The PDK used here is ASAP7 with modified .lib files: the timing, capacitance and power values were changed, while the .lef, .gds and wire RC files are unchanged. All results below are for the modified .lib, and differ from what the original PDK gives.

===== config.mk =====
export PLATFORM = asap7
export DESIGN_NAME = lockstep_wr_fifo
export DESIGN_NICKNAME = d
export VERILOG_FILES = /design/src/rtl/lockstep_wr_pkg.sv /design/src/rtl/lockstep_wr_fifo.sv
export SDC_FILE = /design/constraint.sdc
export NUM_CORES = 1
export LEC_CHECK = 0
export BC_NLDM_LIB_FILES = /design/modified/asap7sc7p5t_AO_RVT_FF_nldm_211120.lib /design/modified/asap7sc7p5t_INVBUF_RVT_FF_nldm_220122.lib /design/modified/asap7sc7p5t_OA_RVT_FF_nldm_211120.lib /design/modified/asap7sc7p5t_SIMPLE_RVT_FF_nldm_211120.lib /design/modified/asap7sc7p5t_SEQ_RVT_FF_nldm_220123.lib
export BUFFER_PORTS_ARGS = -buffer_cell BUFx4_ASAP7_75t_R
export CORE_MARGIN = 1
export CORE_UTILIZATION = 50
export CORNER = BC
export DETAILED_ROUTE_END_ITERATION = 12
export PLACE_DENSITY = 0.73
export SETUP_SLACK_MARGIN = 2.0
export SLEW_MARGIN = 20
export SYNTH_ARGS = -nofsm -noshare
export SYNTH_HDL_FRONTEND = slang
export SYNTH_SLANG_ARGS = --single-unit

===== constraint.sdc =====
# times in ps, capacitances in fF
create_clock -name clk_i -period 300 [get_ports clk_i]
set_input_delay 0 -clock clk_i [delete_from_list [all_inputs] [get_ports clk_i]]
set_output_delay 0 -clock clk_i [all_outputs]
set_load 1 [all_outputs]

===== src/rtl/lockstep_wr_pkg.sv =====
// Shared types and widths for the lockstep register-file write checker.
package lockstep_wr_pkg;

  localparam int unsigned REG_ADDR_W = 5;
  localparam int unsigned REG_DATA_W = 32;
  localparam int unsigned NUM_REGS   = 1 << REG_ADDR_W;

  typedef struct packed {
    logic [REG_ADDR_W-1:0] addr;
    logic [REG_DATA_W-1:0] data;
  } wr_entry_t;

  typedef enum logic [1:0] {
    NONE     = 2'd0,
    MISMATCH = 2'd1,
    OVERFLOW = 2'd2,
    TIMEOUT  = 2'd3
  } err_code_e;

endpackage


===== src/rtl/lockstep_wr_fifo.sv =====
// Per-core write FIFO: push/pop/flush, combinational full/empty/head.
// A push into a full FIFO is accepted only when a pop happens in the same cycle.
module lockstep_wr_fifo
  import lockstep_wr_pkg::*;
#(
  parameter int unsigned DEPTH = 4
) (
  input  logic      clk_i,
  input  logic      rst_i,
  input  logic      flush_i,
  input  logic      push_i,
  input  wr_entry_t push_data_i,
  input  logic      pop_i,
  output logic      full_c,
  output logic      empty_c,
  output wr_entry_t head_c
);

  localparam int unsigned PTR_W = (DEPTH > 1) ? $clog2(DEPTH) : 1;
  localparam int unsigned CNT_W = $clog2(DEPTH + 1);

  wr_entry_t        mem_q [DEPTH];
  logic [PTR_W-1:0] wr_ptr_q;
  logic [PTR_W-1:0] rd_ptr_q;
  logic [CNT_W-1:0] count_q;
  logic             do_push;
  logic             do_pop;

  always_comb begin
    full_c  = (count_q == CNT_W'(DEPTH));
    empty_c = (count_q == '0);
    head_c  = mem_q[rd_ptr_q];
    do_pop  = pop_i && !empty_c;
    do_push = push_i && (!full_c || do_pop);
  end

  // Pointers wrap naturally because DEPTH is a power of two.
  always_ff @(posedge clk_i) begin
    if (rst_i || flush_i) begin
      wr_ptr_q <= '0;
      rd_ptr_q <= '0;
      count_q  <= '0;
    end else begin
      if (do_push) wr_ptr_q <= wr_ptr_q + PTR_W'(1);
      if (do_pop)  rd_ptr_q <= rd_ptr_q + PTR_W'(1);
      case ({do_push, do_pop})
        2'b10:   count_q <= count_q + CNT_W'(1);
        2'b01:   count_q <= count_q - CNT_W'(1);
        default: count_q <= count_q;
      endcase
    end
  end

  always_ff @(posedge clk_i) begin
    if (!rst_i && !flush_i && do_push) mem_q[wr_ptr_q] <= push_data_i;
  end

endmodule


===== asap7_excerpts/config.mk =====
# Excerpt of asap7/config.mk
# A value set with ?= is a default, which the design's own settings replace.
export DONT_USE_CELLS          = *x1p*_ASAP7* *xp*_ASAP7*
export DONT_USE_CELLS          += SDF* ICG*
export MIN_ROUTING_LAYER       ?= M2
export MIN_CLK_ROUTING_LAYER   ?= M4
export MAX_ROUTING_LAYER       ?= M7

===== asap7_excerpts/tech.lef =====
# Excerpt of asap7/lef/asap7_tech_1x_201209.lef
LAYER M1
  TYPE ROUTING ;
  DIRECTION VERTICAL ;
  PITCH 0.036 ;
  WIDTH 0.018 ;
END M1
LAYER M2
  TYPE ROUTING ;
  DIRECTION HORIZONTAL ;
  WIDTH 0.018 ;
  PITCH 0.045 0.036 ;
END M2
LAYER M3
  TYPE ROUTING ;
  DIRECTION VERTICAL ;
  PITCH 0.036 ;
  WIDTH 0.018 ;
END M3
LAYER M4
  TYPE ROUTING ;
  DIRECTION HORIZONTAL ;
  PITCH 0.048 ;
  WIDTH 0.024 ;
END M4
LAYER M5
  TYPE ROUTING ;
  DIRECTION VERTICAL ;
  PITCH 0.048 ;
  WIDTH 0.024 ;
END M5
LAYER M6
  TYPE ROUTING ;
  DIRECTION HORIZONTAL ;
  PITCH 0.064 ;
  WIDTH 0.032 ;
END M6
LAYER M7
  TYPE ROUTING ;
  DIRECTION VERTICAL ;
  PITCH 0.064 ;
  WIDTH 0.032 ;
  TYPE ROUTING ;
  DIRECTION VERTICAL ;
END M7
# Excerpt of asap7/lef/asap7sc7p5t_28_R_1x_220121a.lef
SITE asap7sc7p5t
  CLASS CORE ;
  SIZE 0.054 BY 0.270 ;
END asap7sc7p5t

===== asap7_excerpts/setRC.tcl =====
# Excerpt of asap7/setRC.tcl
# Resistance in kohm and capacitance in fF, per um of wire. Final timing uses extracted values instead.
set_layer_rc -layer M2 -resistance 4.62311E-02 -capacitance 1.84542E-01
set_layer_rc -layer M3 -resistance 3.63251E-02 -capacitance 1.53955E-01
set_layer_rc -layer M4 -resistance 2.03083E-02 -capacitance 1.89434E-01
set_layer_rc -layer M5 -resistance 1.93005E-02 -capacitance 1.71593E-01
set_layer_rc -layer M6 -resistance 1.18619E-02 -capacitance 1.76146E-01
set_layer_rc -layer M7 -resistance 1.25311E-02 -capacitance 1.47030E-01
set_wire_rc -signal -resistance 3.23151E-02 -capacitance 1.73323E-01
set_wire_rc -clock -resistance 5.13971E-02 -capacitance 1.44549E-01

===== asap7_excerpts/modified/cells.lib =====
/* modified .lib: these are not the original PDK's values */
/* Excerpt of the modified library that the flow read. Cells: for some kinds of gate, the type with
   the most instances after synthesis (run 1). It also covers part of the worst setup path after
   synthesis (run 1). Delay tables are given for some arcs of that path, cut to the rows and columns
   near its slews and loads. Of an arc's conditions, only those that set its delay on the path are
   kept. Further tables are examples, with their first few index points only. All files have the
   units and conditions of the first. Other cells, attributes and tables are omitted. */
/* /design/modified/asap7sc7p5t_AO_RVT_FF_nldm_211120.lib (modified) */
library (asap7sc7p5t_AO_RVT_FF_nldm_211120) {
  delay_model : table_lookup;
  capacitive_load_unit (1,ff);
  leakage_power_unit : "1pW";
  time_unit : "1ps";
  voltage_unit : "1V";
  input_threshold_pct_fall : 50;
  input_threshold_pct_rise : 50;
  nom_voltage : 0.77;
  output_threshold_pct_fall : 50;
  output_threshold_pct_rise : 50;
  slew_lower_threshold_pct_fall : 10;
  slew_lower_threshold_pct_rise : 10;
  slew_upper_threshold_pct_fall : 90;
  slew_upper_threshold_pct_rise : 90;
  lu_table_template (delay_template_7x7_x1) {
    variable_1 : input_net_transition;
    variable_2 : total_output_net_capacitance;
  }
  power_lut_template (power_template_7x7_x1) {
    variable_1 : input_transition_time;
    variable_2 : total_output_net_capacitance;
  }
  cell (AO21x1_ASAP7_75t_R) {
    area : 0.08748;
    leakage_power () {
      value : 113.181;
    }
    pin (Y) {
      direction : output;
      function : "(A1 * A2) + (B)";
      internal_power () {
        related_pin : "B";
        when : "(!A1 * !A2)";
        rise_power (power_template_7x7_x1) {
          index_1 ("5, 10, 20");
          index_2 ("0.72, 1.44, 2.88");
          values ( \
            "0.143247, 0.149986, 0.155831", \
            "0.136369, 0.141915, 0.147964", \
            "0.132342, 0.137369, 0.143757" \
          );
        }
      }
    }
    pin (A1) {
      direction : input;
      capacitance : 0.601408;
    }
    pin (A2) {
      direction : input;
      capacitance : 0.615148;
    }
    pin (B) {
      direction : input;
      capacitance : 0.615429;
    }
  }
  cell (AO21x2_ASAP7_75t_R) {
    area : 0.10206;
    pin (Y) {
      direction : output;
      function : "(A1 * A2) + (B)";
      timing () {
        related_pin : "B";
        timing_sense : positive_unate;
        timing_type : combinational;
        when : "(!A1 * !A2)";
        cell_rise (delay_template_7x7_x1) {
          index_1 ("10, 20, 40");
          index_2 ("1.44, 2.88, 5.76");
          values ( \
            "26.7824, 31.1868, 39.3106", \
            "32.1646, 36.5458, 44.6646", \
            "39.2473, 43.7024, 51.8998" \
          );
        }
      }
    }
    pin (A1) {
      direction : input;
      capacitance : 0.601046;
    }
    pin (A2) {
      direction : input;
      capacitance : 0.616491;
    }
    pin (B) {
      direction : input;
      capacitance : 0.616737;
    }
  }
  cell (AOI21x1_ASAP7_75t_R) {
    area : 0.11664;
    pin (Y) {
      direction : output;
      function : "(!A1 * !B) + (!A2 * !B)";
      timing () {
        related_pin : "A2";
        timing_sense : negative_unate;
        timing_type : combinational;
        cell_rise (delay_template_7x7_x1) {
          index_1 ("10, 20, 40");
          index_2 ("0.36, 0.72, 1.44");
          values ( \
            "15.6088, 17.6387, 21.4322", \
            "18.8838, 21.2748, 25.6579", \
            "23.6243, 26.5057, 31.8155" \
          );
        }
      }
    }
    pin (A1) {
      direction : input;
      capacitance : 1.2026;
    }
    pin (A2) {
      direction : input;
      capacitance : 1.05708;
    }
    pin (B) {
      direction : input;
      capacitance : 1.20437;
    }
  }
}
/* /design/modified/asap7sc7p5t_INVBUF_RVT_FF_nldm_220122.lib (modified) */
library (asap7sc7p5t_INVBUF_RVT_FF_nldm_211120) {
  lu_table_template (delay_template_7x7_x1) {
    variable_1 : input_net_transition;
    variable_2 : total_output_net_capacitance;
  }
  cell (BUFx12f_ASAP7_75t_R) {
    area : 0.26244;
    pin (Y) {
      direction : output;
      function : "A";
      timing () {
        related_pin : "A";
        timing_sense : positive_unate;
        timing_type : combinational;
        cell_fall (delay_template_7x7_x1) {
          index_1 ("5, 10, 20, 40");
          index_2 ("5.76, 11.52, 23.04");
          values ( \
            "14.0898, 16.0987, 19.4505", \
            "15.933, 17.9434, 21.3207", \
            "19.3944, 21.4204, 24.8176", \
            "24.4079, 26.5377, 30.0474" \
          );
        }
      }
    }
    pin (A) {
      direction : input;
      capacitance : 2.23751;
    }
  }
  cell (BUFx2_ASAP7_75t_R) {
    area : 0.0729;
    leakage_power () {
      value : 172.218;
    }
    pin (Y) {
      direction : output;
      function : "A";
    }
    pin (A) {
      direction : input;
      capacitance : 0.496256;
    }
  }
  cell (BUFx6f_ASAP7_75t_R) {
    area : 0.1458;
    pin (Y) {
      direction : output;
      function : "A";
      timing () {
        related_pin : "A";
        timing_sense : positive_unate;
        timing_type : combinational;
        cell_fall (delay_template_7x7_x1) {
          index_1 ("20, 40, 80");
          index_2 ("5.76, 11.52");
          values ( \
            "20.7974, 23.9142", \
            "25.9785, 29.2399", \
            "33.2733, 36.7808" \
          );
        }
      }
    }
    pin (A) {
      direction : input;
      capacitance : 1.14652;
    }
  }
  cell (INVx1_ASAP7_75t_R) {
    area : 0.04374;
    leakage_power () {
      value : 58.0568;
    }
    pin (Y) {
      direction : output;
      function : "!A";
      timing () {
        related_pin : "A";
        timing_sense : negative_unate;
        timing_type : combinational;
        cell_rise (delay_template_7x7_x1) {
          index_1 ("5, 10, 20");
          index_2 ("0.72, 1.44, 2.88");
          values ( \
            "6.8984, 9.52142, 14.6577", \
            "8.86151, 11.755, 16.8682", \
            "11.6397, 15.4832, 21.5396" \
          );
        }
      }
    }
    pin (A) {
      direction : input;
      capacitance : 0.813622;
    }
  }
}
/* /design/modified/asap7sc7p5t_OA_RVT_FF_nldm_211120.lib (modified) */
library (asap7sc7p5t_OA_RVT_FF_nldm_211120) {
  lu_table_template (delay_template_7x7_x1) {
    variable_1 : input_net_transition;
    variable_2 : total_output_net_capacitance;
  }
  cell (OA211x2_ASAP7_75t_R) {
    area : 0.11664;
    leakage_power () {
      value : 124.153;
    }
    pin (Y) {
      direction : output;
      function : "(A1 * B * C) + (A2 * B * C)";
      timing () {
        related_pin : "A2";
        timing_sense : positive_unate;
        timing_type : combinational;
        cell_fall (delay_template_7x7_x1) {
          index_1 ("10, 20");
          index_2 ("5.76, 11.52, 23.04");
          values ( \
            "35.2206, 44.0182, 59.9743", \
            "38.6516, 47.4491, 63.3982" \
          );
        }
      }
    }
    pin (A1) {
      direction : input;
      capacitance : 0.611518;
    }
    pin (A2) {
      direction : input;
      capacitance : 0.644573;
    }
    pin (B) {
      direction : input;
      capacitance : 0.493829;
    }
    pin (C) {
      direction : input;
      capacitance : 0.505405;
    }
  }
}
/* /design/modified/asap7sc7p5t_SIMPLE_RVT_FF_nldm_211120.lib (modified) */
library (asap7sc7p5t_SIMPLE_RVT_FF_nldm_250407) {
  lu_table_template (delay_template_7x7) {
    variable_1 : input_net_transition;
    variable_2 : total_output_net_capacitance;
  }
  power_lut_template (power_template_7x7) {
    variable_1 : input_transition_time;
    variable_2 : total_output_net_capacitance;
  }
  cell (AND3x1_ASAP7_75t_R) {
    area : 0.08748;
    cell_leakage_power : 96.0786;
    leakage_power () {
      value : 96.0786;
    }
    pin (Y) {
      direction : output;
      function : "(A * B * C)";
      timing () {
        related_pin : "A";
        timing_sense : positive_unate;
        timing_type : combinational;
        cell_rise (delay_template_7x7) {
          index_1 ("5, 10, 20");
          index_2 ("0.72, 1.44, 2.88");
          values ( \
            "20.6844, 24.0461, 29.7865", \
            "22.3334, 25.6764, 31.4079", \
            "25.6021, 28.9627, 34.7122" \
          );
        }
      }
      internal_power () {
        related_pin : "C";
        rise_power (power_template_7x7) {
          index_1 ("5, 10, 20");
          index_2 ("0.72, 1.44");
          values ( \
            "0.575779, 0.591415", \
            "0.558801, 0.574268", \
            "0.543049, 0.553167" \
          );
        }
      }
    }
    pin (A) {
      direction : input;
      capacitance : 0.542257;
    }
    pin (B) {
      direction : input;
      capacitance : 0.508331;
    }
    pin (C) {
      direction : input;
      capacitance : 0.535696;
    }
  }
  cell (NAND2x1_ASAP7_75t_R) {
    area : 0.08748;
    cell_leakage_power : 119.757;
    leakage_power () {
      value : 119.757;
    }
    pin (Y) {
      direction : output;
      function : "(!A) + (!B)";
      timing () {
        related_pin : "A";
        timing_sense : negative_unate;
        timing_type : combinational;
        cell_rise (delay_template_7x7) {
          index_1 ("5, 10");
          index_2 ("0.72, 1.44");
          values ( \
            "8.29779, 10.4402", \
            "10.0516, 12.2068" \
          );
        }
      }
    }
    pin (A) {
      direction : input;
      capacitance : 1.13293;
    }
    pin (B) {
      direction : input;
      capacitance : 1.13458;
    }
  }
  cell (NOR2x1_ASAP7_75t_R) {
    area : 0.08748;
    cell_leakage_power : 45.4142;
    leakage_power () {
      value : 45.4142;
    }
    pin (Y) {
      direction : output;
      function : "(!A * !B)";
      timing () {
        related_pin : "A";
        timing_sense : negative_unate;
        timing_type : combinational;
        cell_rise (delay_template_7x7) {
          index_1 ("5, 10, 20");
          index_2 ("0.72, 1.44");
          values ( \
            "11.3263, 14.4797", \
            "13.3608, 16.6148", \
            "15.9818, 19.8615" \
          );
        }
      }
    }
    pin (A) {
      direction : input;
      capacitance : 0.893341;
    }
    pin (B) {
      direction : input;
      capacitance : 0.905436;
    }
  }
  cell (OR2x2_ASAP7_75t_R) {
    area : 0.08748;
    pin (Y) {
      direction : output;
      function : "(A) + (B)";
      timing () {
        related_pin : "A";
        timing_sense : positive_unate;
        timing_type : combinational;
        cell_fall (delay_template_7x7) {
          index_1 ("5, 10, 20");
          index_2 ("1.44, 2.88");
          values ( \
            "27.5895, 31.6683", \
            "29.5581, 33.6336", \
            "33.2681, 37.3452" \
          );
        }
      }
    }
    pin (A) {
      direction : input;
      capacitance : 0.631531;
    }
    pin (B) {
      direction : input;
      capacitance : 0.629246;
    }
  }
  cell (OR3x1_ASAP7_75t_R) {
    area : 0.08748;
    cell_leakage_power : 91.0084;
    leakage_power () {
      value : 91.0084;
    }
    pin (Y) {
      direction : output;
      function : "(A) + (B) + (C)";
    }
    pin (A) {
      direction : input;
      capacitance : 0.719065;
    }
    pin (B) {
      direction : input;
      capacitance : 0.674506;
    }
    pin (C) {
      direction : input;
      capacitance : 0.710895;
    }
  }
  cell (XNOR2x2_ASAP7_75t_R) {
    area : 0.16038;
    cell_leakage_power : 301.012;
    leakage_power () {
      value : 301.012;
    }
    pin (Y) {
      direction : output;
      function : "(A * B) + (!A * !B)";
      timing () {
        related_pin : "A";
        timing_sense : non_unate;
        timing_type : combinational;
        cell_rise (delay_template_7x7) {
          index_1 ("5, 10");
          index_2 ("1.44, 2.88, 5.76");
          values ( \
            "31.9324, 35.4242, 41.6932", \
            "33.7117, 37.2118, 43.4745" \
          );
        }
      }
    }
    pin (A) {
      direction : input;
      capacitance : 1.24458;
    }
    pin (B) {
      direction : input;
      capacitance : 1.16649;
    }
  }
}
/* /design/modified/asap7sc7p5t_SEQ_RVT_FF_nldm_220123.lib (modified) */
library (asap7sc7p5t_SEQ_RVT_FF_nldm_220123) {
  lu_table_template (delay_template_7x7) {
    variable_1 : input_net_transition;
    variable_2 : total_output_net_capacitance;
  }
  power_lut_template (passive_power_template_7x1) {
    variable_1 : input_transition_time;
  }
  cell (DFFHQNx1_ASAP7_75t_R) {
    area : 0.2916;
    leakage_power () {
      value : 253.173;
    }
    pin (QN) {
      direction : output;
      function : "IQN";
      timing () {
        related_pin : "CLK";
        timing_sense : non_unate;
        timing_type : rising_edge;
        cell_fall (delay_template_7x7) {
          index_1 ("5, 10, 20");
          index_2 ("0.72, 1.44");
          values ( \
            "48.6537, 54.0414", \
            "50.9565, 56.3488", \
            "55.0561, 60.45" \
          );
        }
      }
    }
    pin (CLK) {
      direction : input;
      capacitance : 0.495909;
      internal_power () {
        when : "(!D * !QN)";
        fall_power (passive_power_template_7x1) {
          index_1 ("5, 10");
          values ( \
            "0.832129, 0.825412" \
          );
        }
      }
    }
    pin (D) {
      direction : input;
      capacitance : 0.590282;
    }
    ff (IQN,IQNN) {
      clocked_on : "CLK";
      next_state : "!D";
    }
  }
}

Results with the modified .lib:
Yosys cells after proc, flatten, opt, wreduce, memory -nomap -nowiden --
Memory sizes are Yosys's and may differ from the RTL's. A register that Yosys moved wholly into a read port is not among the register bits. Cells that the tools add are included.
Word-level totals: flip-flop bits (word level) 7, bits in writable memories 148, bits of input ports 42, output and inout bits 39, memories 1
Cells by class: add/subtract/negate cells 4, equal/unequal tests 3, muxes and demuxes 5, reduce and logical (&&, ||, !) cells 12
Memory list:
- mem_q | depth 4, width 37, rd ports 1, clocked after Yosys merged registers in 1, wr ports 1, RTL line lockstep_wr_fifo.sv:22 | wr_entry_t mem_q [DEPTH];
Operator list (count):
- case mux 3 bit (2 select lines) | 1
- adder 2 x 1 -> 2 bit (second input constant) | 2
- logical AND 1 bit | 4
- logical NOT 1 bit | 4
- 2-to-1 mux 2 bit | 2
- adder 3 x 1 -> 3 bit (second input constant) | 1
- equality test 3 bit (second input constant) | 1
- logical NOT 3 bit | 1
- subtractor 3 x 1 -> 3 bit (second input constant) | 1
- equality test 2 x 1 -> 1 bit (second input constant) | 1
- equality test 2 bit (second input constant) | 1
- logical OR 1 bit | 2
- 2-to-1 mux 1 bit | 2
- nonzero test 2 bit | 1

Longest topological paths before layout --
Gate-level depths: netlist (run 1).
depth in word-level cells 8, depth in mapped cells 7

Worst setup path before layout (run 1) --
Ideal clock, no wire load.
kind flip-flop to flip-flop, start point reg count_q[2], end point mem mem_q[1][17] (netlist name), setup time 22.3 ps, data arrival time 233.4 ps, data required time 277.7 ps, slack 44.3 ps, stages on the path, launching flop included 8, buffers on the path 3, cells stage by stage DFFHQNx1 > BUFx6f > OR2x2 > OA211x2 > BUFx12f > BUFx12f > AOI21x1 > AO21x2
Between the ends: word-level cells in the longest chain between the ends 8
RTL lines:
- start, declared | RTL line lockstep_wr_fifo.sv:25 | logic [CNT_W-1:0] count_q;
- start signal, assigned | RTL line lockstep_wr_fifo.sv:47 | 2'b10: count_q <= count_q + CNT_W'(1);
- start signal, assigned | RTL line lockstep_wr_fifo.sv:48 | 2'b01: count_q <= count_q - CNT_W'(1);
- start signal, assigned | RTL line lockstep_wr_fifo.sv:49 | default: count_q <= count_q;
- logical NOT 3 bit | RTL line lockstep_wr_fifo.sv:31 | empty_c = (count_q == '0);
- logical NOT 1 bit | RTL line lockstep_wr_fifo.sv:33 | do_pop = pop_i && !empty_c;
- logical AND 1 bit | RTL line lockstep_wr_fifo.sv:33
- logical OR 1 bit (*) | RTL line lockstep_wr_fifo.sv:34 | do_push = push_i && (!full_c || do_pop);
- logical AND 1 bit (*) | RTL line lockstep_wr_fifo.sv:34
- logical AND 1 bit (*) | RTL line lockstep_wr_fifo.sv:55 | if (!rst_i && !flush_i && do_push) mem_q[wr_ptr_q] <= push_data_i;
- 2-to-1 mux 1 bit (*) | RTL line lockstep_wr_fifo.sv:55
- 2-to-1 mux 1 bit (implied by the code) (*) | RTL line lockstep_wr_fifo.sv:55
- end, declared | RTL line lockstep_wr_fifo.sv:22
Every way passes the cells marked *; elsewhere a longest branch is shown, timed or not.

The excerpt's cells in the synthesized netlist (run 1) --
Instances and area:
- DFFHQNx1 | count 157, area of all instances 45.781 um^2
- AO21x1 | count 127, area of all instances 11.110 um^2
- INVx1 | count 120, area of all instances 5.249 um^2
- AND3x1 | count 113, area of all instances 9.885 um^2
- AO21x2 | count 98, area of all instances 10.002 um^2
- OA211x2 | count 41, area of all instances 4.782 um^2
- NAND2x1 | count 41, area of all instances 3.587 um^2
- NOR2x1 | count 41, area of all instances 3.587 um^2
- BUFx2 | count 41, area of all instances 2.989 um^2
- AOI21x1 | count 38, area of all instances 4.432 um^2
- BUFx6f | count 9, area of all instances 1.312 um^2
- BUFx12f | count 8, area of all instances 2.100 um^2
- OR3x1 | count 4, area of all instances 0.350 um^2
- OR2x2 | count 2, area of all instances 0.175 um^2
- XNOR2x2 | count 1, area of all instances 0.160 um^2
- types not in the excerpt (10) | count 31, area of all instances 3.310 um^2
- total | count 872, area of all instances 108.811 um^2

Slew, load and delay along the worst setup path after synthesis (run 1) --
Ideal clock, no wire load.
Start of the path: kind flip-flop to flip-flop, clock arrival at the launching flip-flop 0.0 ps
Arc by arc:
- DFFHQNx1 | arc CLK->QN, transitions rise->fall, input slew 0.0 ps, fanout 1, load capacitance 1.14 fF, cell delay 49.5 ps
- BUFx6f | arc A->Y, transitions fall->fall, input slew 23.4 ps, fanout 8, load capacitance 6.83 fF, cell delay 22.3 ps
- OR2x2 | arc A->Y, transitions fall->fall, input slew 11.1 ps, fanout 3, load capacitance 2.02 fF, cell delay 31.6 ps
- OA211x2 | arc A2->Y, transitions fall->fall, input slew 15.7 ps, fanout 5, load capacitance 6.27 fF, cell delay 37.9 ps
- BUFx12f | arc A->Y, transitions fall->fall, input slew 26.2 ps, fanout 10, load capacitance 12.57 fF, cell delay 23.3 ps
- BUFx12f | arc A->Y, transitions fall->fall, input slew 12.0 ps, fanout 10, load capacitance 10.57 fF, cell delay 18.3 ps
- AOI21x1 | arc A2->Y, transitions fall->rise, input slew 10.3 ps, fanout 1, load capacitance 0.61 fF, cell delay 17.1 ps
- AO21x2 | arc B->Y, transitions rise->rise, input slew 30.5 ps, fanout 1, load capacitance 0.59 fF, cell delay 33.3 ps
At the end point: data arrival time 233.4 ps, data required time 277.7 ps, slack 44.3 ps

Results with the modified .lib:
==> impl_results.md, run 1 <==
* Minimum clock period at 317.2 ps
* FILL cells at 1078
* Row cnt at 54
* Hold slack at 0.5470 ps
* Maximum fanout along the worst path at 7
* Area growth, synth to finish at 25.22%
* Fraction of layout cells with a size suffix above 1 at 0.4257
* Commonest non-fill, non-tap cell in the layout: DFFHQNx1
* Fmax at 3152 MHz
* H-tree Lvls at 4
* Tcrit/Tclk final at 1.057
* Synthesized-area fraction occupied by adder cells at 0
* Clock transition at path regs at 14 ps
* Synth Net Count at 914
* Largest net degree at the start of global routing at 52
* GPL Wtd Cong at 0.5425
* DRT Wirelength at approximately 2300 um
* CTS root buf: BUFx4
* Reg2reg end: mem_q[1][30]$_DFFE_PP_
* R2R depth at 5
* Most frequent cells in the layout: 156 x DFFHQNx1, 135 x BUFx2, 127 x AO21x1
* WHS Endpoint: mem_q[3][20]$_DFFE_PP_
* Mapped cell area at 108.8 sq um
* Number of port buffers at 80
* PwrDens at 19290 nW/um^2
* Hpwl dp at 1276 um
* Initial Util at 0.5081
* Worst r2r src: count_q[2]$_SDFFE_PP0P_
* Arr. time, crit path at ~320 ps
* Routed Antenna Nets at 0
* First drt pass iteration count at 4
* Largest family of logic cells by synthesized area: compound AO/OA/AOI/OAI gates
* Full die area at 280.6 sq um
* Final hold violation count at 0
* Register area at 45.81 sq um
* Worst Hold Class: in -> reg
* Ys Warns at 1
* Post-synthesis compound-gate area fraction at 0.2845
* VDD IR max at 6.528 mV
* Flop and latch count out of synthesis at 157
* WL/cell at 1.919 um
* R2R setup slack at 14 ps
* Antenna diodes at 0
* Slew @ Worst Pin at 113.0 ps
* Max_cap viols at 0
* Multi-input gate area at 50.62 sq um
* Gr usage total at 0.1016
* Netlist cell types at 25
* Worst Hold Depth at 5
* WP data required at 300 ps
* Pleak at 0.1595 uW
* Failing checks: setup timing
* Clk buf depth at 2
* CP Class: reg -> out
* Num CTS Buffers at 17
* Post-route DRC at 0
* Clock Latency Late Sink at 70 ps
* Worst setup EP type: output port
* Mapped Cells at 872
* # clock sinks at 157
* XOR/XNOR share of the synthesized area at 0.002948
* Worst setup margin at -17.23 ps
* Min-Delay Startpoint: push_data_i[20]
* RSZ-0062 raised after global routing: true
* Slew HR at 0.6470
* Num ports at 81
* Final Setup Violations at 37
* Vias in the first global route at a little under 8000
* Worst setup SP type: flip-flop
* Sequential area share after synthesis at 0.4207
* Vias at 8317
* Core ar. at 214.2 sq um
* Outcome: finished with violations
* Die Width at between 15 and 20 um
* Fin nets at 1126
* Via-per-instance ratio at between 6 and 7
* Skew final at 6.095 ps
* CTS tree: done
* First-pass GRT wire length at approximately 3700 um
* Syn_area_per_cell at 0.1248 sq um
* Detailed router's first-iteration violation count at 241
* DIE HEIGHT at 16.75 um
* Pins Over Slew Limit at 0
* Area share of and/or/nand/nor cells after synthesis at 0.1714
* Grt total ovfl at 0
* Final core occ at 0.6362
-- cell families (layout without fill, tap and decap cells) --
logic type                after synthesis  count (layout)
DFF                                   157             157
buffers and inverters                 194             419
and+or+nand+nor                       209             209
AOI/OAI and AO/OA                     310             310
xor gates and xnor gates                2               2
-- timing repair --
item,in CTS,in global routing
resized for setup,76,11
endpoints found under the hold margin,156,13
gates cloned,8,0
pin swaps,6,1
hold buffers,123,10
setup endpoints to repair,34,37
setup buffers,16,2
-- synthesized netlist by cell type --
| cell type | number | share of area |
|---|---|---|
| NOR2x1 | 41 | 0.033 |
| OA211x2 | 41 | 0.044 |
| BUFx3 | 14 | 0.011 |
| AO21x1 | 127 | 0.10 |
| AND4x1 | 1 | 0.00094 |
| AND2x2 | 1 | 0.00080 |
| OR3x1 | 4 | 0.0032 |
| AND3x1 | 113 | 0.091 |
| XOR2x2 | 1 | 0.0015 |
| NAND2x2 | 3 | 0.0040 |
| BUFx4f | 1 | 0.0011 |
| BUFx12f | 8 | 0.019 |
| OA21x2 | 5 | 0.0047 |
| BUFx2 | 41 | 0.027 |
| INVx1 | 120 | 0.048 |
| OR2x2 | 2 | 0.0016 |
| BUFx5 | 1 | 0.0011 |
| AOI21x1 | 38 | 0.041 |
| DFFHQNx1 | 157 | 0.42 |
| AND2x4 | 3 | 0.0040 |
| XNOR2x2 | 1 | 0.0015 |
| OAI21x1 | 1 | 0.0011 |
| AO21x2 | 98 | 0.092 |
| NAND2x1 | 41 | 0.033 |
| BUFx6f | 9 | 0.012 |
-- how the worst max path moves through the flow --
stage	slack, ps	start	cells past startpoint	to
final	-17	flip-flop	8	head_c[23]
after global routing	-27	flip-flop	8	head_c[23]
after CTS	-12	flip-flop	7	head_c[7]
after detailed placement	30	count_q[2]$_SDFFE_PP0P_	4	mem_q[1][12]$_DFFE_PP_
after global placement	30	count_q[2]$_SDFFE_PP0P_	4	mem_q[1][20]$_DFFE_PP_
after floorplan	44	count_q[2]$_SDFFE_PP0P_	7	mem_q[1][17]$_DFFE_PP_
-- metrics by stage --
stage	total power (uW)	cell area (sq um)	instances	setup slack [ps]	TNS [ps]
6_report	2629	136.3	1205	-17.23	-276.5
5_1_grt	2685	136.3	1205	-26.61	-633.5
4_1_cts	2626	135.2	1194	-12.31	-155.2
3_5_place_dp	1658	115.5	1015	29.63	0
3_3_place_gp	1655	115.5	1015	30.31	0
2_1_floorplan	1533	108.8	872	44.29	0
-- area by class of cell --
type                            count  share of cell area
Multi-Input combinational cell    521              0.3715
Sequential cell                   157              0.3362
Timing Repair Buffer              267              0.1903
Inverter                          120             0.03852
Clock buffer                       25             0.03692
Tap cell                          108             0.02311
Clock inverter                      7            0.003424
-- power breakdown --
group	internal, uW	switching [uW]
sequential	1090	69.0
clock	597	299
combinational	397	178
-- metal layers --
layer / routed length (um) / track usage
M3: 1132 / 0.2067
M4: 241 / 0.02503
M2: 885 / 0.2412
M5: 52 / 0.02118
M6: 0 / 0
M7: 0 / 0
-- critical path, cell delays in order (launching register included) --
cell and delay, ps:
DFFHQNx3 81, BUFx12f 23, BUFx12f 18, BUFx12f 15, BUFx3 14, NAND2x1 5
OA211x2 29, AO21x1 35, BUFx4f 19
-- state kept, by name, summed over array words and instances (netlist names), named ones only --
signal and cells:
count_q 3, mem_q 148, rd_ptr_q 2, wr_ptr_q 2
Note: power is estimated with default switching activity, not from simulation.
==> run 2: changes to the inputs <==
==> constraint.sdc (replaced) <==
# times in ps, capacitances in fF
create_clock -name clk_i -period 360 [get_ports clk_i]
set_input_delay 0 -clock clk_i [delete_from_list [all_inputs] [get_ports clk_i]]
set_output_delay 0 -clock clk_i [all_outputs]
set_load 1 [all_outputs]
Results with the modified .lib:
==> run 2 against run 1 <==
Compared with the run above:
- the run now ends clean
- combinational power fell by 19%
- sequential power fell by 17%
- first-iteration DRC count fell by 13%
- largest cell class unchanged
==> impl_results.md, run 2 (synthesis gave the netlist of run 1 again) <==
* CTS root buf: BUFx4
* Grt total ovfl at 0 (unchanged)
* Reg with most FFs: mem_q
* Cell Chain, Critical Path: BUFx6f > NOR2x1 > AO21x1 > AO21x1 > BUFx4
* Row cnt at 54 (unchanged)
* Slew HR at 0.5796 (-0.06737)
* Min-Delay Startpoint: push_data_i[13]
* Maximum fanout along the worst path at 58 (+51)
* Vias in the first global route at 7401 (-5.4%)
* Final non-filler cell total at 1157 (-4.0%)
* VDD IR max at 4.738 mV (-27%)
* PwrDens at 16420 nW/um^2 (-15%)
* CP Class: reg -> out
* Outcome: finished clean
* Tcrit/Tclk final at 0.9508
* Clk buf depth at 2 (unchanged)
* Num CTS Buffers at 17 (unchanged)
* Final hold violation count at 0 (unchanged)
* Largest net degree at the start of global routing at 59 (+13%)
* Arr. time, crit path at 342 ps (+25 ps)
* # clock sinks at 157 (unchanged)
* First drt pass iteration count at 4 (unchanged)
* Worst Hold Class: in -> reg
* Via-per-instance ratio at 6.933 (+0.44%)
* Clock Latency Late Sink at 69 ps (-2 ps)
* Vias at 8021 (-3.6%)
* Fraction of layout cells with a size suffix above 1 at 0.3880 (-0.03772)
* Worst Hold Depth at 5 (unchanged)
* CTS tree: done
* Worst setup margin at 17.71 ps (+34.95 ps)
* H-tree Lvls at 4 (unchanged)
* Most frequent cells in the layout: 156 x DFFHQNx1, 128 x BUFx2, 127 x AO21x1
* Skew final at 3.950 ps (-2.145 ps)
* Final Setup Violations at 0 (-100%)
* Core ar. at 214.2 sq um (unchanged)
* R2R depth at 4 (-1)
* Hold slack at 1.854 ps (+1.307 ps)
* WHS Endpoint: mem_q[0][13]$_DFFE_PP_
* Full die area at 280.6 sq um (unchanged)
* Most used cell, CP: AO21x1
* Fin nets at 1078 (-4.3%)
* Slowest cell on crit path: DFFHQNx3
* R2R setup slack at 26 ps (+12 ps)
* Area growth, synth to finish at 17.46%
* Detailed router's first-iteration violation count at 210 (-13%)
* Worst r2r src: count_q[1]$_SDFFE_PP0P_
* RSZ-0062 raised after global routing: false
* DIE HEIGHT at 16.75 um (unchanged)
* Number of port buffers at 80 (unchanged)
* WL/cell at 1.833 um (-4.5%)
* Slew @ Worst Pin at 134.5 ps (+21.56 ps)
* Die Width at 16.75 um (unchanged)
* Fmax at 2922 MHz
* First-pass GRT wire length at 3451 um (-7.3%)
* Pleak at 0.1311 uW (-18%)
* Placed instance count at 1001 (-1.4%)
* FILL cells at 1162 (+7.8%)
* Initial Util at 0.5081 (unchanged)
* Clock transition at path regs at 14 ps (about the same)
* Gr usage total at 0.09294 (-0.008663)
* Worst setup EP type: output port
* Routed Antenna Nets at 0 (unchanged)
* Largest stage delay, worst path at 75 ps (-6 ps)
* GPL Wtd Cong at 0.5260 (-3.0%)
* Worst setup SP type: flip-flop
* Pre-CTS WS at 42.09 ps (+12.45 ps)
* Max_cap viols at 0 (unchanged)
* TNS Setup at 0 ps (+276.5 ps)
* Reg2reg end: mem_q[3][32]$_DFFE_PP_
* Num ports at 81 (unchanged)
* WP data required at 360 ps (+60 ps)
* CP delay by family, top: compound AO/OA/AOI/OAI gates
* DRT Wirelength at 2121 um (-8.3%)
* Hpwl dp at 1203 um (-5.7%)
* Number of flip-flops in the largest register at 148 (unchanged)
* Pins Over Slew Limit at 0 (unchanged)
* Biggest regs: mem_q: 148 flops, count_q: 3 flops
* Minimum clock period at between 300 and 400 ps
* Antenna diodes at 0 (unchanged)
* Post-route DRC at 0 (unchanged)
* Setup Buffers After CTS at 0 (-16)
* Total power draw at 2099 uW (-20%)
* Buf/Inv on CP at 2 (-3)
* Commonest non-fill, non-tap cell in the layout: DFFHQNx1
==> run 2: cell count changes in the layout (fill, tap and decap cells not counted), moves of 7 or more <==
| cell | before | now |
|---|---|---|
| BUFx2 | 135 | 128 |
| BUFx4f | 25 | 5 |
| NOR2x2 | 12 | 0 |
| BUFx6f | 13 | 5 |
| BUFx12f | 10 | 0 |
| BUFx3 | 27 | 10 |
| BUFx4 | 52 | 81 |
| BUFx5 | 8 | 0 |
| NOR2x1 | 29 | 41 |
==> run 2: power by group <==
part | internal [uW] | switching (uW)
Sequential | 908 | 56.7
Combinational | 322 | 143
Clock | 432 | 237
==> run 2: worst max-delay path by stage <==
stage,endpoint,cells past startpoint
floorplan,mem_q[1][17]$_DFFE_PP_,7
global placement,mem_q[3][26]$_DFFE_PP_,4
detailed placement,mem_q[3][32]$_DFFE_PP_,4
CTS,head_c[36],5
global route,head_c[36],5
finish,head_c[31],5
==> run 2: final cells by class <==
type | count | area (sq um) | share of cell area
multi-input cells | 521 | 49.92 | 0.3906
flip-flops and latches | 157 | 45.81 | 0.3584
repair buffers | 219 | 18.81 | 0.1472
inverters | 120 | 5.249 | 0.04107
clock buffers | 27 | 4.564 | 0.03571
well taps | 108 | 3.149 | 0.02464
clock inverters | 5 | 0.3062 | 0.002396
==> run 2: layer usage <==
metal  track usage  vias to the layer above  wire length [um]
M1               -                     3231                 -
M2          0.2180                     4309               847
M3          0.1849                      421              1020
M4         0.02837                       60               201
M5         0.02247                        0                52
M6               0                        0                 0
M7               0                        -                 0
==> run 2: per-stage QoR <==
stage               utilization  cell area (sq um)
global placement         0.5319              113.9
finish                   0.5968              127.8
floorplan                     -              108.8
detailed placement       0.5319              113.9
CTS                      0.5965              127.7
global route             0.5968              127.8
==> run 2: worst register-to-register path, delay by kind of cell, from the launching register on <==
kind,cells,stage delay (ps)
flops,1,84
compound gates,2,128
simple gates,2,102
==> run 2: timing repair <==
action | in CTS | in global routing
hold buffers | 123 | 1
gates resized for setup | 0 | 0
endpoints found under the hold margin | 156 | 1
==> run 3: changes to the inputs <==
--- a/config.mk
+++ b/config.mk
@@ -7,11 +7,13 @@
 export LEC_CHECK = 0
 export BC_NLDM_LIB_FILES = /design/modified/asap7sc7p5t_AO_RVT_FF_nldm_211120.lib /design/modified/asap7sc7p5t_INVBUF_RVT_FF_nldm_220122.lib /design/modified/asap7sc7p5t_OA_RVT_FF_nldm_211120.lib /design/modified/asap7sc7p5t_SIMPLE_RVT_FF_nldm_211120.lib /design/modified/asap7sc7p5t_SEQ_RVT_FF_nldm_220123.lib
 export BUFFER_PORTS_ARGS = -buffer_cell BUFx4_ASAP7_75t_R
+export CELL_PAD_IN_SITES_DETAIL_PLACEMENT = 1
+export CELL_PAD_IN_SITES_GLOBAL_PLACEMENT = 1
 export CORE_MARGIN = 1
-export CORE_UTILIZATION = 50
+export CORE_UTILIZATION = 47
 export CORNER = BC
 export DETAILED_ROUTE_END_ITERATION = 12
-export PLACE_DENSITY = 0.73
+export PLACE_DENSITY = 0.84
 export SETUP_SLACK_MARGIN = 2.0
 export SLEW_MARGIN = 20
 export SYNTH_ARGS = -nofsm -noshare
Results with the modified .lib:
==> run 3 against run 2 <==
Compared with the run above:
- critical endpoint is now head_c[6]
- count of clock-buffer cells in the layout unchanged
- critical path depth increased by 1
- worst setup slack improved by 12 ps
- first-iteration DRC count decreased by 18%
- clock power increased by 22%
- sequential cell count unchanged
==> impl_results.md, run 3 (synthesis gave the netlist of run 1 again) <==
* Outcome: finished clean
* Min-Delay Startpoint: push_data_i[4]
* H-tree Lvls at 4 (unchanged)
* Maximum fanout along the worst path at 28 (-52%)
* Post-route DRC at 0 (unchanged)
* TNS Setup at 0 ps (unchanged)
* Register area at 45.81 sq um (unchanged)
* Final hold violation count at 0 (unchanged)
* Initial Util at 0.4743 (-0.03384)
* Most frequent cells in the layout: 156 x DFFHQNx1, 127 x AO21x1, 127 x BUFx2
* Clock Latency Late Sink at 69 ps (about the same)
* Number of flip-flops in the largest register at 148 (unchanged)
* Slew HR at 0.5919 (+0.01224)
* Worst setup SP type: flip-flop
* Routed M3 length at 1165 um (+14%)
* Core ar. at 229.4 sq um (+7.1%)
* Vias in the first global route at 7880 (+6.5%)
* Worst r2r src: count_q[1]$_SDFFE_PP0P_
* Fraction of layout cells with a size suffix above 1 at 0.3943 (+0.006351)
* Slew @ Worst Pin at 130.6 ps (-3.916 ps)
* # clock sinks at 157 (unchanged)
* Pins Over Slew Limit at 0 (unchanged)
* Pleak at 0.1378 uW (+5.1%)
* First drt pass iteration count at 4 (unchanged)
* Reg with most FFs: mem_q
* CP Class: reg -> out
* RSZ-0062 raised after global routing: false
* Worst Hold Class: in -> reg
* Row cnt at 56 (+3.7%)
* Full die area at 296.4 sq um (+5.6%)
* Final core occ at 0.5673 (-0.02952)
* Commonest non-fill, non-tap cell in the layout: DFFHQNx1
* Biggest regs: mem_q: 148 flops, count_q: 3 flops
* Vias at 8144 (+1.5%)
* Num ports at 81 (unchanged)
* VDD IR max at 4.897 mV (+3.4%)
* Tcrit/Tclk final at 0.9162 (-0.03457)
* Antenna diodes at 0 (unchanged)
* Area growth, synth to finish at 19.62%
* Worst Hold Depth at 5 (unchanged)
* Gr usage total at 0.09577 (+0.002826)
* Number of port buffers at 80 (unchanged)
* Clock transition at path regs at 14 ps (about the same)
* Via-per-instance ratio at 6.949 (+0.23%)
* WL/cell at 1.980 um (+8.0%)
* M2 WL at 929 um (+9.7%)
* Placed instance count at 1010 (+0.90%)
* Routed Antenna Nets at 0 (unchanged)
* FILL cells at 1674 (+44%)
* Total of cells resized after clock tree synthesis at 0 (unchanged)
* Multi-input gate area at 49.92 sq um (unchanged)
* DP Area at 114.5 sq um (+0.49%)
* Fin nets at 1090 (+1.1%)
* Die Width at 17.22 um (+2.8%)
* Fmax at 3032 MHz (+3.8%)
* R2R depth at 5 (+1)
* Clk buf depth at 2 (unchanged)
* DRT Wirelength at 2320 um (+9.4%)
* R2R setup slack at 34 ps (+7 ps)
* First-pass GRT wire length at 3747 um (+8.6%)
* Grt total ovfl at 0 (unchanged)
* Minimum clock period at 329.8 ps (-12.45 ps)
* Max_cap viols at 0 (unchanged)
* CTS root buf: BUFx4
* WHS Endpoint: mem_q[3][4]$_DFFE_PP_
* WP data required at 360 ps (about the same)
* GPL Wtd Cong at 0.5219 (-0.78%)
* Reg2reg end: mem_q[1][28]$_DFFE_PP_
* PwrDens at 17280 nW/um^2 (+5.2%)
* Detailed router's first-iteration violation count at 173 (-18%)
* Final non-filler cell total at 1172 (+1.3%)
* Largest net degree at the start of global routing at 58 (-1.7%)
* Skew final at 3.975 ps (+0.02500 ps)
* Arr. time, crit path at 330 ps (-12 ps)
* Worst setup EP type: output port
* Design area at 130.2 sq um (+1.8%)
* Num CTS Buffers at 17 (unchanged)
* Worst setup margin at 30.16 ps (+12.45 ps)
* Final Setup Violations at 0 (unchanged)
* Pre-CTS WS at 44.83 ps (+2.746 ps)
* CTS tree: done
* DIE HEIGHT at 17.22 um (+2.8%)
* M4 WL at 176 um (-12%)
* Hpwl dp at 1317 um (+9.5%)
-- run 3: what timing repair did --
item                                    CTS  global route
setup buffers                             0             5
endpoints found under the setup margin    0             7
hold endpoints to repair                156             1
hold buffers                            125             1
-- run 3: worst max-delay path by stage --
stage                                  end  slack (ps)  depth (start not counted)
floorplan           mem_q[1][17]$_DFFE_PP_         104                          7
global placement    mem_q[3][25]$_DFFE_PP_          47                          4
detailed placement  mem_q[3][31]$_DFFE_PP_          45                          4
CTS                             head_c[14]           8                          5
global route                    head_c[34]          24                          6
finish                           head_c[6]          30                          6
-- run 3: cell type report --
class / instances / share of cell area
multi-input cells: 521 / 0.3836
flip-flops and latches: 157 / 0.3520
repair buffers: 231 / 0.1528
clock buffers: 27 / 0.04391
inverters: 120 / 0.04033
well taps: 112 / 0.02509
clock inverters: 4 / 0.002352
-- run 3: power breakdown --
group          total, uW  switching (uW)  leakage (uW)  internal [uW]
clock                814             254        0.0112            560
combinational        469             146        0.0846            322
sequential           966            57.7        0.0420            908
total               2250             458         0.138           1790
-- run 3: worst max-delay path: stages (launching register included) --
cell,delay [ps]
DFFHQNx3,75
BUFx6f,23
BUFx6f,25
NOR2x1,22
AO21x1,40
AO21x1,36
BUFx4,26
-- run 3: per-stage QoR --
stage               hold WS [ps]  total power (uW)
floorplan                  3.132              1278
global placement           25.04              1377
detailed placement         25.33              1382
CTS                       0.2389              2250
global route             0.03665              2296
finish                     1.628              2249
-- run 3: per-layer routing --
metal  vias up  track usage  share of wire
M1        3254            -              -
M2        4433       0.2217           0.40
M3         403       0.1992           0.50
M4          54      0.02209          0.076
M5           0      0.02192          0.021
M6           0            0              0
M7           -            0              0
